`src/rtl/esc_reg_pipe_pkg.sv`:
```
// Shared constants and the stage-entry record for the esc_reg_pipe writeback pipeline.
// ESC_REG_FWD_EN (optional macro) enables the forwarding compare in esc_reg_pipe.
package esc_reg_pipe_pkg;

    localparam int DW_DEF    = 32;
    localparam int AW_DEF    = 5;
    localparam int DEPTH_DEF = 3;
    localparam int ZERO_REG  = 0;

    typedef struct packed {
        logic              en;
        logic [AW_DEF-1:0] rd;
        logic [DW_DEF-1:0] wd;
    } stage_entry_t;

endpackage

```
`src/rtl/esc_reg_pipe_if.sv`:
```
// Bus bundle between the pipeline control/issue side and esc_reg_pipe.
// ESC_REG_FWD_EN adds the forwarding query (rs_q) and result (fwd_hit, fwd_data).
interface esc_reg_pipe_if
    import esc_reg_pipe_pkg::*;
#(
    parameter int DW    = DW_DEF,
    parameter int AW    = AW_DEF,
    parameter int DEPTH = DEPTH_DEF
) ();

    logic             stall;
    logic             flush;
    logic             sel;
    logic             senial;
    logic [AW-1:0]    rd_in;
    logic [DW-1:0]    wd_in;
    logic             esc_reg;
    logic [AW-1:0]    rd_out;
    logic [DW-1:0]    wd_out;
    logic [DEPTH-1:0] stage_en;
`ifdef ESC_REG_FWD_EN
    logic [AW-1:0]    rs_q;
    logic             fwd_hit;
    logic [DW-1:0]    fwd_data;
`endif

    modport master (
        output stall, flush, sel, senial, rd_in, wd_in,
        input  esc_reg, rd_out, wd_out, stage_en
`ifdef ESC_REG_FWD_EN
        , output rs_q
        , input  fwd_hit, fwd_data
`endif
    );

    modport slave (
        input  stall, flush, sel, senial, rd_in, wd_in,
        output esc_reg, rd_out, wd_out, stage_en
`ifdef ESC_REG_FWD_EN
        , input  rs_q
        , output fwd_hit, fwd_data
`endif
    );

endinterface

```
`src/rtl/esc_reg_stage.sv`:
```
// One pipeline stage register holding {en, rd, wd}.
// Priority: reset > flush > stall > load.
module esc_reg_stage
    import esc_reg_pipe_pkg::*;
#(
    parameter int DW = DW_DEF,
    parameter int AW = AW_DEF
) (
    input  logic          clk,
    input  logic          reset,
    input  logic          flush,
    input  logic          stall,
    input  logic          d_en,
    input  logic [AW-1:0] d_rd,
    input  logic [DW-1:0] d_wd,
    output logic          q_en,
    output logic [AW-1:0] q_rd,
    output logic [DW-1:0] q_wd
);

    // Flush only kills the enable; rd/wd are don't-care once en is low.
    always_ff @(posedge clk) begin
        if (reset) begin
            q_en <= 1'b0;
            q_rd <= '0;
            q_wd <= '0;
        end else if (flush) begin
            q_en <= 1'b0;
        end else if (!stall) begin
            q_en <= d_en;
            q_rd <= d_rd;
            q_wd <= d_wd;
        end
    end

endmodule

```
`src/rtl/esc_reg_pipe.sv`:
```
// Register-write-enable pipeline: carries {en, rd, wd} through DEPTH stages to writeback.
// Define ESC_REG_FWD_EN to add the rs_q forwarding compare (fwd_hit / fwd_data).
module esc_reg_pipe
    import esc_reg_pipe_pkg::*;
#(
    parameter int DW    = DW_DEF,
    parameter int AW    = AW_DEF,
    parameter int DEPTH = DEPTH_DEF
) (
    input  logic         clk,
    input  logic         reset,
    esc_reg_pipe_if.slave bus
);

    logic             enter_en;
    logic [DEPTH-1:0] en_q;
    logic [AW-1:0]    rd_q [DEPTH];
    logic [DW-1:0]    wd_q [DEPTH];

    // Register 0 is hardwired, so an instruction targeting it never writes.
    assign enter_en = (bus.sel | bus.senial) & (bus.rd_in != AW'(ZERO_REG));

    generate
        for (genvar i = 0; i < DEPTH; i++) begin : g_stage
            logic          d_en;
            logic [AW-1:0] d_rd;
            logic [DW-1:0] d_wd;

            if (i == 0) begin : g_head
                assign d_en = enter_en;
                assign d_rd = bus.rd_in;
                assign d_wd = bus.wd_in;
            end else begin : g_body
                assign d_en = en_q[i-1];
                assign d_rd = rd_q[i-1];
                assign d_wd = wd_q[i-1];
            end

            esc_reg_stage #(
                .DW (DW),
                .AW (AW)
            ) u_stage (
                .clk   (clk),
                .reset (reset),
                .flush (bus.flush),
                .stall (bus.stall),
                .d_en  (d_en),
                .d_rd  (d_rd),
                .d_wd  (d_wd),
                .q_en  (en_q[i]),
                .q_rd  (rd_q[i]),
                .q_wd  (wd_q[i])
            );
        end
    endgenerate

    assign bus.esc_reg  = en_q[DEPTH-1];
    assign bus.rd_out   = rd_q[DEPTH-1];
    assign bus.wd_out   = wd_q[DEPTH-1];
    assign bus.stage_en = en_q;

`ifdef ESC_REG_FWD_EN
    // Scan oldest to youngest so the youngest matching stage wins.
    always_comb begin
        bus.fwd_hit  = 1'b0;
        bus.fwd_data = '0;
        for (int i = DEPTH - 1; i >= 0; i--) begin
            if (en_q[i] && (rd_q[i] == bus.rs_q) && (bus.rs_q != AW'(ZERO_REG))) begin
                bus.fwd_hit  = 1'b1;
                bus.fwd_data = wd_q[i];
            end
        end
    end
`endif

endmodule

```
`src/flat_wrapper.sv`:
```
// flat-port wrapper written by rule: the top's interface ports become plain ports
module esc_reg_pipe_flat import esc_reg_pipe_pkg::*;
#(
    parameter int DW    = DW_DEF,
    parameter int AW    = AW_DEF,
    parameter int DEPTH = DEPTH_DEF
)
  (clk, reset, bus_stall, bus_flush, bus_sel, bus_senial, bus_rd_in, bus_wd_in, bus_esc_reg, bus_rd_out, bus_wd_out, bus_stage_en);
  esc_reg_pipe_if #(.DW(DW), .AW(AW), .DEPTH(DEPTH)) bus_i ();
  input  logic clk;
  input  logic reset;
  input wire logic [$bits(bus_i.stall)-1:0] bus_stall;
  input wire logic [$bits(bus_i.flush)-1:0] bus_flush;
  input wire logic [$bits(bus_i.sel)-1:0] bus_sel;
  input wire logic [$bits(bus_i.senial)-1:0] bus_senial;
  input wire logic [$bits(bus_i.rd_in)-1:0] bus_rd_in;
  input wire logic [$bits(bus_i.wd_in)-1:0] bus_wd_in;
  output wire logic [$bits(bus_i.esc_reg)-1:0] bus_esc_reg;
  output wire logic [$bits(bus_i.rd_out)-1:0] bus_rd_out;
  output wire logic [$bits(bus_i.wd_out)-1:0] bus_wd_out;
  output wire logic [$bits(bus_i.stage_en)-1:0] bus_stage_en;
  assign bus_i.stall = bus_stall;
  assign bus_i.flush = bus_flush;
  assign bus_i.sel = bus_sel;
  assign bus_i.senial = bus_senial;
  assign bus_i.rd_in = bus_rd_in;
  assign bus_i.wd_in = bus_wd_in;
  assign bus_esc_reg = bus_i.esc_reg;
  assign bus_rd_out = bus_i.rd_out;
  assign bus_wd_out = bus_i.wd_out;
  assign bus_stage_en = bus_i.stage_en;
  esc_reg_pipe #(.DW(DW), .AW(AW), .DEPTH(DEPTH)) u_core (.clk(clk), .reset(reset), .bus(bus_i));
endmodule
```
`config.mk`:
```
export PLATFORM = ihp-sg13g2
export DESIGN_NAME = esc_reg_pipe_flat
export DESIGN_NICKNAME = d
export VERILOG_FILES = /design/src/rtl/esc_reg_pipe_pkg.sv /design/src/rtl/esc_reg_pipe_if.sv /design/src/rtl/esc_reg_stage.sv /design/src/rtl/esc_reg_pipe.sv /design/src/flat_wrapper.sv
export SDC_FILE = /design/constraint.sdc
export NUM_CORES = 1
export LEC_CHECK = 0
export BUFFER_PORTS_ARGS = -buffer_cell sg13g2_buf_4
export CAP_MARGIN = 25
export CELL_PAD_IN_SITES_DETAIL_PLACEMENT = 0
export CELL_PAD_IN_SITES_GLOBAL_PLACEMENT = 1
export CORE_ASPECT_RATIO = 0.7
export CORE_UTILIZATION = 45
export CTS_CLUSTER_SIZE = 7
export DETAILED_ROUTE_END_ITERATION = 12
export PLACE_DENSITY = 0.92
export RECOVER_POWER = 100
export SYNTH_ARGS = -nofsm -noshare
export SYNTH_HDL_FRONTEND = slang
export SYNTH_SLANG_ARGS = --single-unit
```
`constraint.sdc`:
```
create_clock -name clk -period 0.8 [get_ports clk]
set_input_delay 0.12 -clock clk [delete_from_list [all_inputs] [get_ports clk]]
set_output_delay 0.12 -clock clk [all_outputs]
set_load 0.005 [all_outputs]
```
==> results.cfg, run 1 <==
[setup_path]
cpMaxStageDelayCell = dfrbpq_1
critPathTopFamily = flip-flops
worstPathMaxFanout = 2
crit_chain = buf_4
crit_required_ns = 0.68
start_kind = flip-flop
crit_type = flip-flop to primary output
endpoint_kind = primary output
cp_slowest_stage_delay_ns = 0.19
cp.arrival_ns = 0.65
crit_buf_inv = 1

[sta]
worst_slew_pin_slew_ns = 0.180
final-setup-viol-count = 0
finalCriticalPeriod_ns = 0.768
rsz0062_at_grt = no
slew_viol_final = 0
drv_fanout = 1
clock_skew_ns = 0.00538
hold_viol = 0
fmax_mhz = 1300
max_slew_margin_pct = 92.8
whs_ns = 0.0564
finalCritPeriodShare_pct = 96.0

[floorplan]
coreArea_mm2 = 0.0199
die_w_um = 205
taps = 0
num_rows = 31
pin_count = 84
initial_core_util_pct = 45.8
die-height_um = 154
die-area_mm2 = 0.0315

[layout]
syn_to_final_growth_pct = 51.9
drive_gt1_share_pct = 24.0
fin_util_pct = 69.5
stdcell_area_mm2 = 0.0138
fillerInstances = 898
fin_nets = 861
final_cell_mix = nand2_1, tiehi, a21oi_1
diodes = 0
final_common_cell = nand2_1

[logic_synthesis]
synthDistinctLibCells = 18
synth-seq-cells = 114
synthesis.area_mm2 = 0.00908
ys_seq_area_share_pct = 61.5
ys_warn_count = 1
syn-mean-instance-area_um2 = 18.1
syn_inst = 502

[global_route]
grt_max_degree = 17
grt_pass1_wl_um = 27300
grt.overflow.total = 0
grt_pass1_vias = 4438
grt_antenna_before_repair = 0
track_usage_pct = 7.36

[drt]
drc = 0
totalWireLength_um = 16600
wl_per_cell_um = 19.9
drt_pre_antenna_iters = 4
via_per_inst = 4.91
vias = 4073
drtIter0Drc = 166
ant_nets = 0

[cts]
cts_buffers = 49
cts_sinks = 114
cts.clk_slew.worst_paths_ns = 0.02
cts_tree = done
cts_root_buf = buf_8
cts-htree-levels = 5
insertion_delay_ns = 0.36
clockBufferDepth = 3

[place]
place.gp.congestion = 0.481
place_area_mm2 = 0.0115
io_buffers = 83
hpwlAfterDp_um = 11800

[hold_path]
min_path_type = input pin to flip-flop

[status]
violations = max-fanout violations
outcome = finished with violations

[power]
irDropWorstVdd_uv = 17500
leakage_nw = 506
power_mw = 17.0
powerDensity_mw_per_mm2 = 1230

[flow_run]
maxCapViolations = 0
layer usage:
metal	wire [µm]	GRT usage, %	part of all wire (%)	vias up
Metal4	367	0.228	2.2	0
Metal3	6580	10.8	40	46
Metal5	0	0	0	-
Metal2	9600	19.5	58	1771
Metal1	-	-	-	2256
kinds of logic (layout without fill, tap and decap cells):
kind of cell,Yosys count,count (layout),share of synthesized area (%)
buffers and inverters,41,256,8.07
flip-flops,114,114,61.5
other,1,114,0.0799
AND/OR/NAND/NOR,232,232,18.8
AO/OA/AOI/OAI,112,112,11.2
multiplexers,2,2,0.399
synth_stat cells, drive strengths merged:
master	instances	share of area, %
o21ai	1	0.10
nand3	1	0.10
nand3b	1	0.14
or2	2	0.20
nor2b	1	0.10
dfrbpq	114	61
nor2	2	0.20
nand2	222	18
buf	41	8.1
tiehi	1	0.080
a21oi	111	11
mux2	2	0.40
nor4	1	0.12
and2	2	0.20
what timing repair did:
item                                   in CTS  in global routing
endpoints found under the hold margin      41                  0
resized for setup                           4                 24
setup endpoints to repair                   5                 25
setup buffers                               0                  2
hold buffers                               39                  0
metrics by stage:
step	setup TNS (ns)	worst slack (ns)	instances
after CTS	0	0.000278	828
after global routing	0	0.000246	830
after global placement	-0.0190	-0.00356	726
after floorplan	0	0.109	615
final	0	0.0321	830
after detailed placement	-0.964	-0.0520	726
state kept, by name, indices dropped and copies added (netlist names):
name / cells
u_core.g_stage.u_stage.q_en: 3
u_core.g_stage.u_stage.q_rd: 15
u_core.g_stage.u_stage.q_wd: 96
final timing paths:
| check | depth (start not counted) | startpoint | slack [ns] | endpoint |
|---|---|---|---|---|
| worst max register to register | 3 | u_core.g_stage[2].u_stage.q_wd[1] | 0.28 | u_core.g_stage[2].u_stage.q_wd[1] |
| worst min register to register | 2 | u_core.g_stage[0].u_stage.q_wd[25] | 0.29 | u_core.g_stage[1].u_stage.q_wd[25] |
| worst min-delay path | 4 | bus_senial | 0.06 | u_core.g_stage[0].u_stage.q_en |
| worst max-delay path | 1 | u_core.g_stage[2].u_stage.q_rd[3] | 0.03 | bus_rd_out[3] |
area by class of cell:
class | count | area [µm²] | share of cell area [%]
timing repair buffer | 193 | 3000 | 21.7
tie | 114 | 827 | 6.00
sequential | 114 | 5630 | 40.8
clock buffer | 49 | 1500 | 10.9
multi-input combinational | 346 | 2760 | 20.0
clock inverter | 14 | 76.2 | 0.552
power by group:
| group | total, mW | switching, mW | internal, mW |
|---|---|---|---|
| Sequential | 7.92 | 0.0374 | 7.89 |
| Combinational | 0.802 | 0.346 | 0.456 |
| Clock | 8.27 | 2.31 | 5.96 |
| Total | 17.0 | 2.69 | 14.3 |
Note: power is estimated with default switching activity, not from simulation.
==> run 2, diff against run 1 <==
--- a/config.mk
+++ b/config.mk
@@ -7,2 +7,3 @@
 export LEC_CHECK = 0
+export ABC_AREA = 1
 export BUFFER_PORTS_ARGS = -buffer_cell sg13g2_buf_4
@@ -15,3 +16,3 @@
 export DETAILED_ROUTE_END_ITERATION = 12
-export PLACE_DENSITY = 0.92
+export PLACE_DENSITY = 0.93
 export RECOVER_POWER = 100
==> constraint.sdc (replaced) <==
create_clock -name clk -period 0.8 [get_ports clk]
set_input_delay 0.16 -clock clk [delete_from_list [all_inputs] [get_ports clk]]
set_output_delay 0.16 -clock clk [all_outputs]
set_load 0.005 [all_outputs]
==> run 2 against run 1 <==
  * The flow finishes with violations (max-fanout violations, negative setup slack)
  * Global-route usage grew 0.78 points
  * Final area increased by 2.3%
  * Clock power hardly changed
  * Combinational power rose by 52%
  * Register-to-register slack got worse by 0.21 ns
  * Maximum frequency shrank 4.8%
  * Clock skew is 0.0013 ns higher
  * Via count rose by 4.9%
  * Power up 4.6%
  * Clock-buffer cell count did not move
  * Sequential share of layout area shrank 0.78 points
  * Critical endpoint is now bus_stage_en[2]
==> results.cfg, run 2 <==
[status]
outcome = finished with violations
violations = max-fanout violations, negative setup slack

[sta]
setup_tns_ns = -0.0224
whs_ns = 0.0280
max_slew_margin_pct = 93.2
hold_viol = 0
rsz0062_at_grt = yes
finalCriticalPeriod_ns = 0.807
finalCritPeriodShare_pct = 101
fmax_mhz = 1240
final-setup-viol-count = 4
worst_slew_pin_slew_ns = 0.170
slew_viol_final = 0
drv_fanout = 1
clock_skew_ns = 0.00673
finalWorstSetupSlack_ns = -0.00665

[setup_path]
crit_chain = buf_8
crit_required_ns = 0.64
cp_slowest_stage_delay_ns = 0.21
critPathTopFamily = flip-flops
worstPathMaxFanout = 3
crit_buf_inv = 1
r2r_start = u_core.g_stage[2].u_stage.q_wd[15]
cpMaxStageDelayCell = dfrbpq_2
cp.arrival_ns = 0.65
crit_type = flip-flop to primary output
setup.worst_path.start = u_core.g_stage[2].u_stage.q_en
endpoint_kind = primary output
start_kind = flip-flop

[logic_synthesis]
synth_top_area_share_pct = 64.3
ys_top_cells_by_area = dfrbpq_1, nor2_1, nor3_1
ys.flop_type = dfrbpq_1
synthesis.area_mm2 = 0.00868
ys_warn_count = 1
synth-xor-area-share_pct = 0
synth-seq-cells = 114
synth.cells.most_frequent = nor2_1, dfrbpq_1, nor3_1
synth_top_area_cell = dfrbpq_1
synthDistinctLibCells = 14
syn_inst = 505
synth_comb_area_leader = simple AND/OR/NAND/NOR gates
synthSimpleGateAreaFrac_pct = 30.8
ys_seq_area_share_pct = 64.3
syn-mean-instance-area_um2 = 17.2
yosysMostFrequentCell = nor2_1
synthMuxAreaShare_pct = 0
synth-compound-area-share_pct = 0.627

[layout]
drive_gt1_share_pct = 22.0
diodes = 0
final_common_cell = nor2_1
final_cells = 890
syn_to_final_growth_pct = 62.5
fin_nets = 921
top_register = u_core.g_stage.u_stage.q_wd
reg_top3 = u_core.g_stage.u_stage.q_wd: 96 flops, u_core.g_stage.u_stage.q_rd: 15 flops, u_core.g_stage.u_stage.q_en: 3 flops
final_cell_mix = nor2_1, tiehi, nor3_1
largest_register_ffs = 96

[drt]
via_per_inst = 4.80
metal4_length_um = 328
drtIter0Drc = 191
drt_pre_antenna_iters = 4
wl_per_cell_um = 20.3
drc = 0
ant_nets = 0
vias = 4273
wl_metal3_um = 7200
totalWireLength_um = 18000
wl_metal2_um = 10500

[floorplan]
die-area_mm2 = 0.0304
coreArea_mm2 = 0.0188
num_rows = 30
taps = 0
initial_core_util_pct = 46.2
die_w_um = 201
die-height_um = 151
pin_count = 84

[cts]
insertion_delay_ns = 0.36
clockBufferDepth = 3
cts_sinks = 114
cts_tree = done
cts_root_buf = buf_8
cts_buffers = 49
cts.clk_slew.worst_paths_ns = 0.02
cts-htree-levels = 5

[power]
irDropWorstVdd_uv = 14600
intPower_mw = 14.8
leakage_nw = 429
swShare_pct = 16.5
seqPwrFrac_pct = 46.7
powerDensity_mw_per_mm2 = 1260
switching_power_mw = 2.94
power_mw = 17.8
combinationalPowerShare_pct = 6.9
clkPwrFrac_pct = 46.4

[flow_run]
maxCapViolations = 0

[hold_path]
hold_path.startpoint = bus_flush
min_path_type = input pin to flip-flop

[place]
pre_cts_ws_ns = -0.386
dp.cells = 734
io_buffers = 83
hpwlAfterDp_um = 12000
place.gp.congestion = 0.486

[global_route]
grt_pass1_vias = 4601
grt_antenna_before_repair = 0
grt.overflow.total = 0
track_usage_pct = 8.14
grt_max_degree = 17
grt_pass1_wl_um = 29200
-- run 2: changes by cell type after synthesis, sizes merged, moves of 2 or more --
cell   change
o21ai      +2
nor3     +111
mux2       -2
nor2     +224
inv        +4
a21oi    -108
and2       -2
nand2    -221
-- run 2: final cells by class --
type / instances / area, µm²
Clock inverter: 14 / 76.2
Clock buffer: 49 / 1500
Multi-Input combinational cell: 346 / 2740
Inverter: 4 / 21.8
Tie cell: 114 / 827
Timing Repair Buffer: 249 / 3290
Fill cell: 797 / 4660
Sequential cell: 114 / 5650
-- run 2: through the flow --
stage | instance area [µm²] | util [%]
2_1_floorplan | 9500 | -
3_3_place_gp | 11200 | 59.4
3_5_place_dp | 11200 | 59.6
4_1_cts | 14000 | 74.4
5_1_grt | 14100 | 75.2
6_report | 14100 | 75.2
-- run 2: path summary, 6_finish.rpt --
kind | endpoint | slack (ns) | depth (start not counted)
worst min register to register | u_core.g_stage[1].u_stage.q_wd[21] | 0.30 | 2
worst max-delay path | bus_stage_en[2] | -0.007 | 1
worst max register to register | u_core.g_stage[2].u_stage.q_wd[15] | 0.07 | 6
worst min-delay path | u_core.g_stage[1].u_stage.q_en | 0.03 | 4
-- run 2: logic make-up (layout without fill, tap and decap cells) --
logic type             count (synthesis)  in the layout
AOI/OAI and AO/OA                      6              6
and+or+nand+nor                      340            340
buffers and inverters                 44            316
other                                  1            114
DFF                                  114            114
-- run 2: per-layer routing --
layer,vias to the layer above,share of wire (%),GRT usage [%]
Metal1,2365,-,-
Metal2,1847,58,21.0
Metal3,59,40,12.2
Metal4,2,1.8,0.0570
Metal5,-,0.039,0
-- run 2: timing repair --
item / in CTS / in global routing
endpoints found under the setup margin: 47 / 44
resized for setup: 73 / 12
gates cloned: 0 / 0
hold buffers: 35 / 1
pin swaps: 0 / 0
endpoints found under the hold margin: 35 / 1
setup buffers: 35 / 22
-- run 2: power by group through the flow --
stage | clock [mW] | combinational, mW | sequential [mW]
3_3_place_gp | 0 | 0.904 | 8.30
4_1_cts | 8.29 | 1.19 | 8.30
5_1_grt | 8.64 | 1.36 | 8.33
6_report | 8.24 | 1.22 | 8.31
3_5_place_dp | 0 | 0.933 | 8.31
2_1_floorplan | 0 | 0.462 | 8.27
==> run 3, diff against run 2 <==
Settings changed: SETUP_SLACK_MARGIN from default to 0.1.
==> run 3 against run 2 <==
  * Global-route usage up 0.19 points
  * The flow still finishes with violations (max-fanout violations, negative setup slack)
  * Critical endpoint is now bus_wd_out[29]
  * Clock skew down 0.00054 ns
  * First-iteration DRC count down 6.3%
  * Flip-flop and latch count unchanged
  * Setup slack worse by 0.00075 ns
  * Power about the same
  * Combinational power about the same
  * Sequential power about the same
  * Maximum frequency about the same
==> results.cfg, run 3 (same netlist as run 2, synthesis figures left out) <==
[status]
outcome = finished with violations
violations = max-fanout violations, negative setup slack

[drt]
drt_pre_antenna_iters = 4
drc = 0
ant_nets = 0
wl_per_cell_um = 20.6
vias = 4328
drtIter0Drc = 179
via_per_inst = 4.91
totalWireLength_um = 18200

[layout]
fin_util_pct = 74.4
diodes = 0
stdcell_area_mm2 = 0.0140
largest_register_ffs = 96
fin_nets = 913
top_register = u_core.g_stage.u_stage.q_wd
final_common_cell = nor2_1
final_cell_mix = nor2_1, tiehi, nor3_1
drive_gt1_share_pct = 21.9
syn_to_final_growth_pct = 60.8
reg_top3 = u_core.g_stage.u_stage.q_wd: 96 flops, u_core.g_stage.u_stage.q_rd: 15 flops, u_core.g_stage.u_stage.q_en: 3 flops
final_cells = 882

[setup_path]
crit_chain = buf_8
cp.depth = 1
worstPathMaxFanout = 2
r2r_cells = 4
critPathTopFamily = flip-flops
cp.arrival_ns = 0.65
r2r_start = u_core.g_stage[0].u_stage.q_en
endpoint_kind = primary output
start_kind = flip-flop
cpMaxStageDelayCell = dfrbpq_2
crit_type = flip-flop to primary output
cp_slowest_stage_delay_ns = 0.21
crit_buf_inv = 1
crit_required_ns = 0.64
setup.worst_path.start = u_core.g_stage[2].u_stage.q_wd[29]

[power]
leakage_nw = 431
powerDensity_mw_per_mm2 = 1270
irDropWorstVdd_uv = 13400

[cts]
clockBufferDepth = 3
cts_root_buf = buf_8
cts-htree-levels = 5
cts_sinks = 114
cts_buffers = 49
cts.clk_slew.worst_paths_ns = 0.02
insertion_delay_ns = 0.36
cts_tree = done

[sta]
rsz0062_at_grt = yes
max_slew_margin_pct = 93.0
finalWorstSetupSlack_ns = -0.00740
hold_viol = 0
clock_skew_ns = 0.00619
fmax_mhz = 1240
finalCriticalPeriod_ns = 0.807
drv_fanout = 1
final-setup-viol-count = 2
worst_slew_pin_slew_ns = 0.176
finalCritPeriodShare_pct = 101
slew_viol_final = 0

[place]
place.gp.congestion = 0.496
pre_cts_ws_ns = -0.214
place_area_mm2 = 0.0111
hpwlAfterDp_um = 12300
dp.cells = 729
io_buffers = 83

[global_route]
grt_pass1_vias = 4641
grt_antenna_before_repair = 0
grt.overflow.total = 0
grt_max_degree = 17
track_usage_pct = 8.33
grt_pass1_wl_um = 29500

[hold_path]
hold_path.startpoint = bus_wd_in[11]
hold_depth = 3
min_path_type = input pin to flip-flop

[flow_run]
maxCapViolations = 0

[floorplan]
coreArea_mm2 = 0.0188
pin_count = 84
num_rows = 30
die-area_mm2 = 0.0304
die_w_um = 201
die-height_um = 151
initial_core_util_pct = 46.2
taps = 0
run 3: changes by cell type in the layout (fill, tap and decap cells not counted), sizes merged:
cell,change
buf,-6
dlygate4sd1,-1
dlygate4sd2,+1
dlygate4sd3,-2
run 3: power breakdown:
part           internal [mW]  switching (mW)
Clock                   5.96            2.29
Combinational          0.676           0.518
Sequential              8.17           0.137
Total                   14.8            2.95
run 3: worst min-delay path, stage by stage:
cell	delay (ns)
buf_4	0.06
nor2_1	0.07
nor3_1	0.05
run 3: path summary, 6_finish.rpt:
path                                                      endpoint  slack [ns]
worst max register to register      u_core.g_stage[1].u_stage.q_en        0.15
worst min-delay path            u_core.g_stage[0].u_stage.q_wd[11]        0.01
worst max-delay path                                bus_wd_out[29]      -0.007
worst min register to register   u_core.g_stage[1].u_stage.q_wd[7]        0.31
run 3: routing by layer:
| metal | up-vias | GRT usage (%) | routed length (µm) |
|---|---|---|---|
| Metal5 | - | 0 | 0 |
| Metal4 | 0 | 0.128 | 379 |
| Metal1 | 2350 | - | - |
| Metal3 | 66 | 12.2 | 7160 |
| Metal2 | 1912 | 21.9 | 10600 |
run 3: per-stage QoR:
| stage | hold WS (ns) | total power, mW | setup TNS, ns |
|---|---|---|---|
| after floorplan | 0.231 | 8.76 | 0 |
| final | 0.0131 | 17.8 | -0.00774 |
| after CTS | 0.00500 | 17.8 | -0.129 |
| after global routing | 0.0119 | 18.3 | -1.04 |
| after detailed placement | 0.298 | 9.22 | -15.43 |
| after global placement | 0.291 | 9.18 | -11.62 |
run 3: cell type report:
cell class,instances,area [µm²]
flip-flops and latches,114,5650
fillers,816,4820
repair buffers,241,3150
multi-input cells,346,2730
clock buffers,49,1500
tie cells,114,827
clock inverters,14,76.2
inverters,4,21.8
run 3: repair_timing:
item | CTS | global route
setup buffers | 37 | 19
hold buffers | 34 | 0
pin swaps | 0 | 2
setup endpoints to repair | 41 | 50
resized for setup | 79 | 7
hold endpoints to repair | 35 | 0
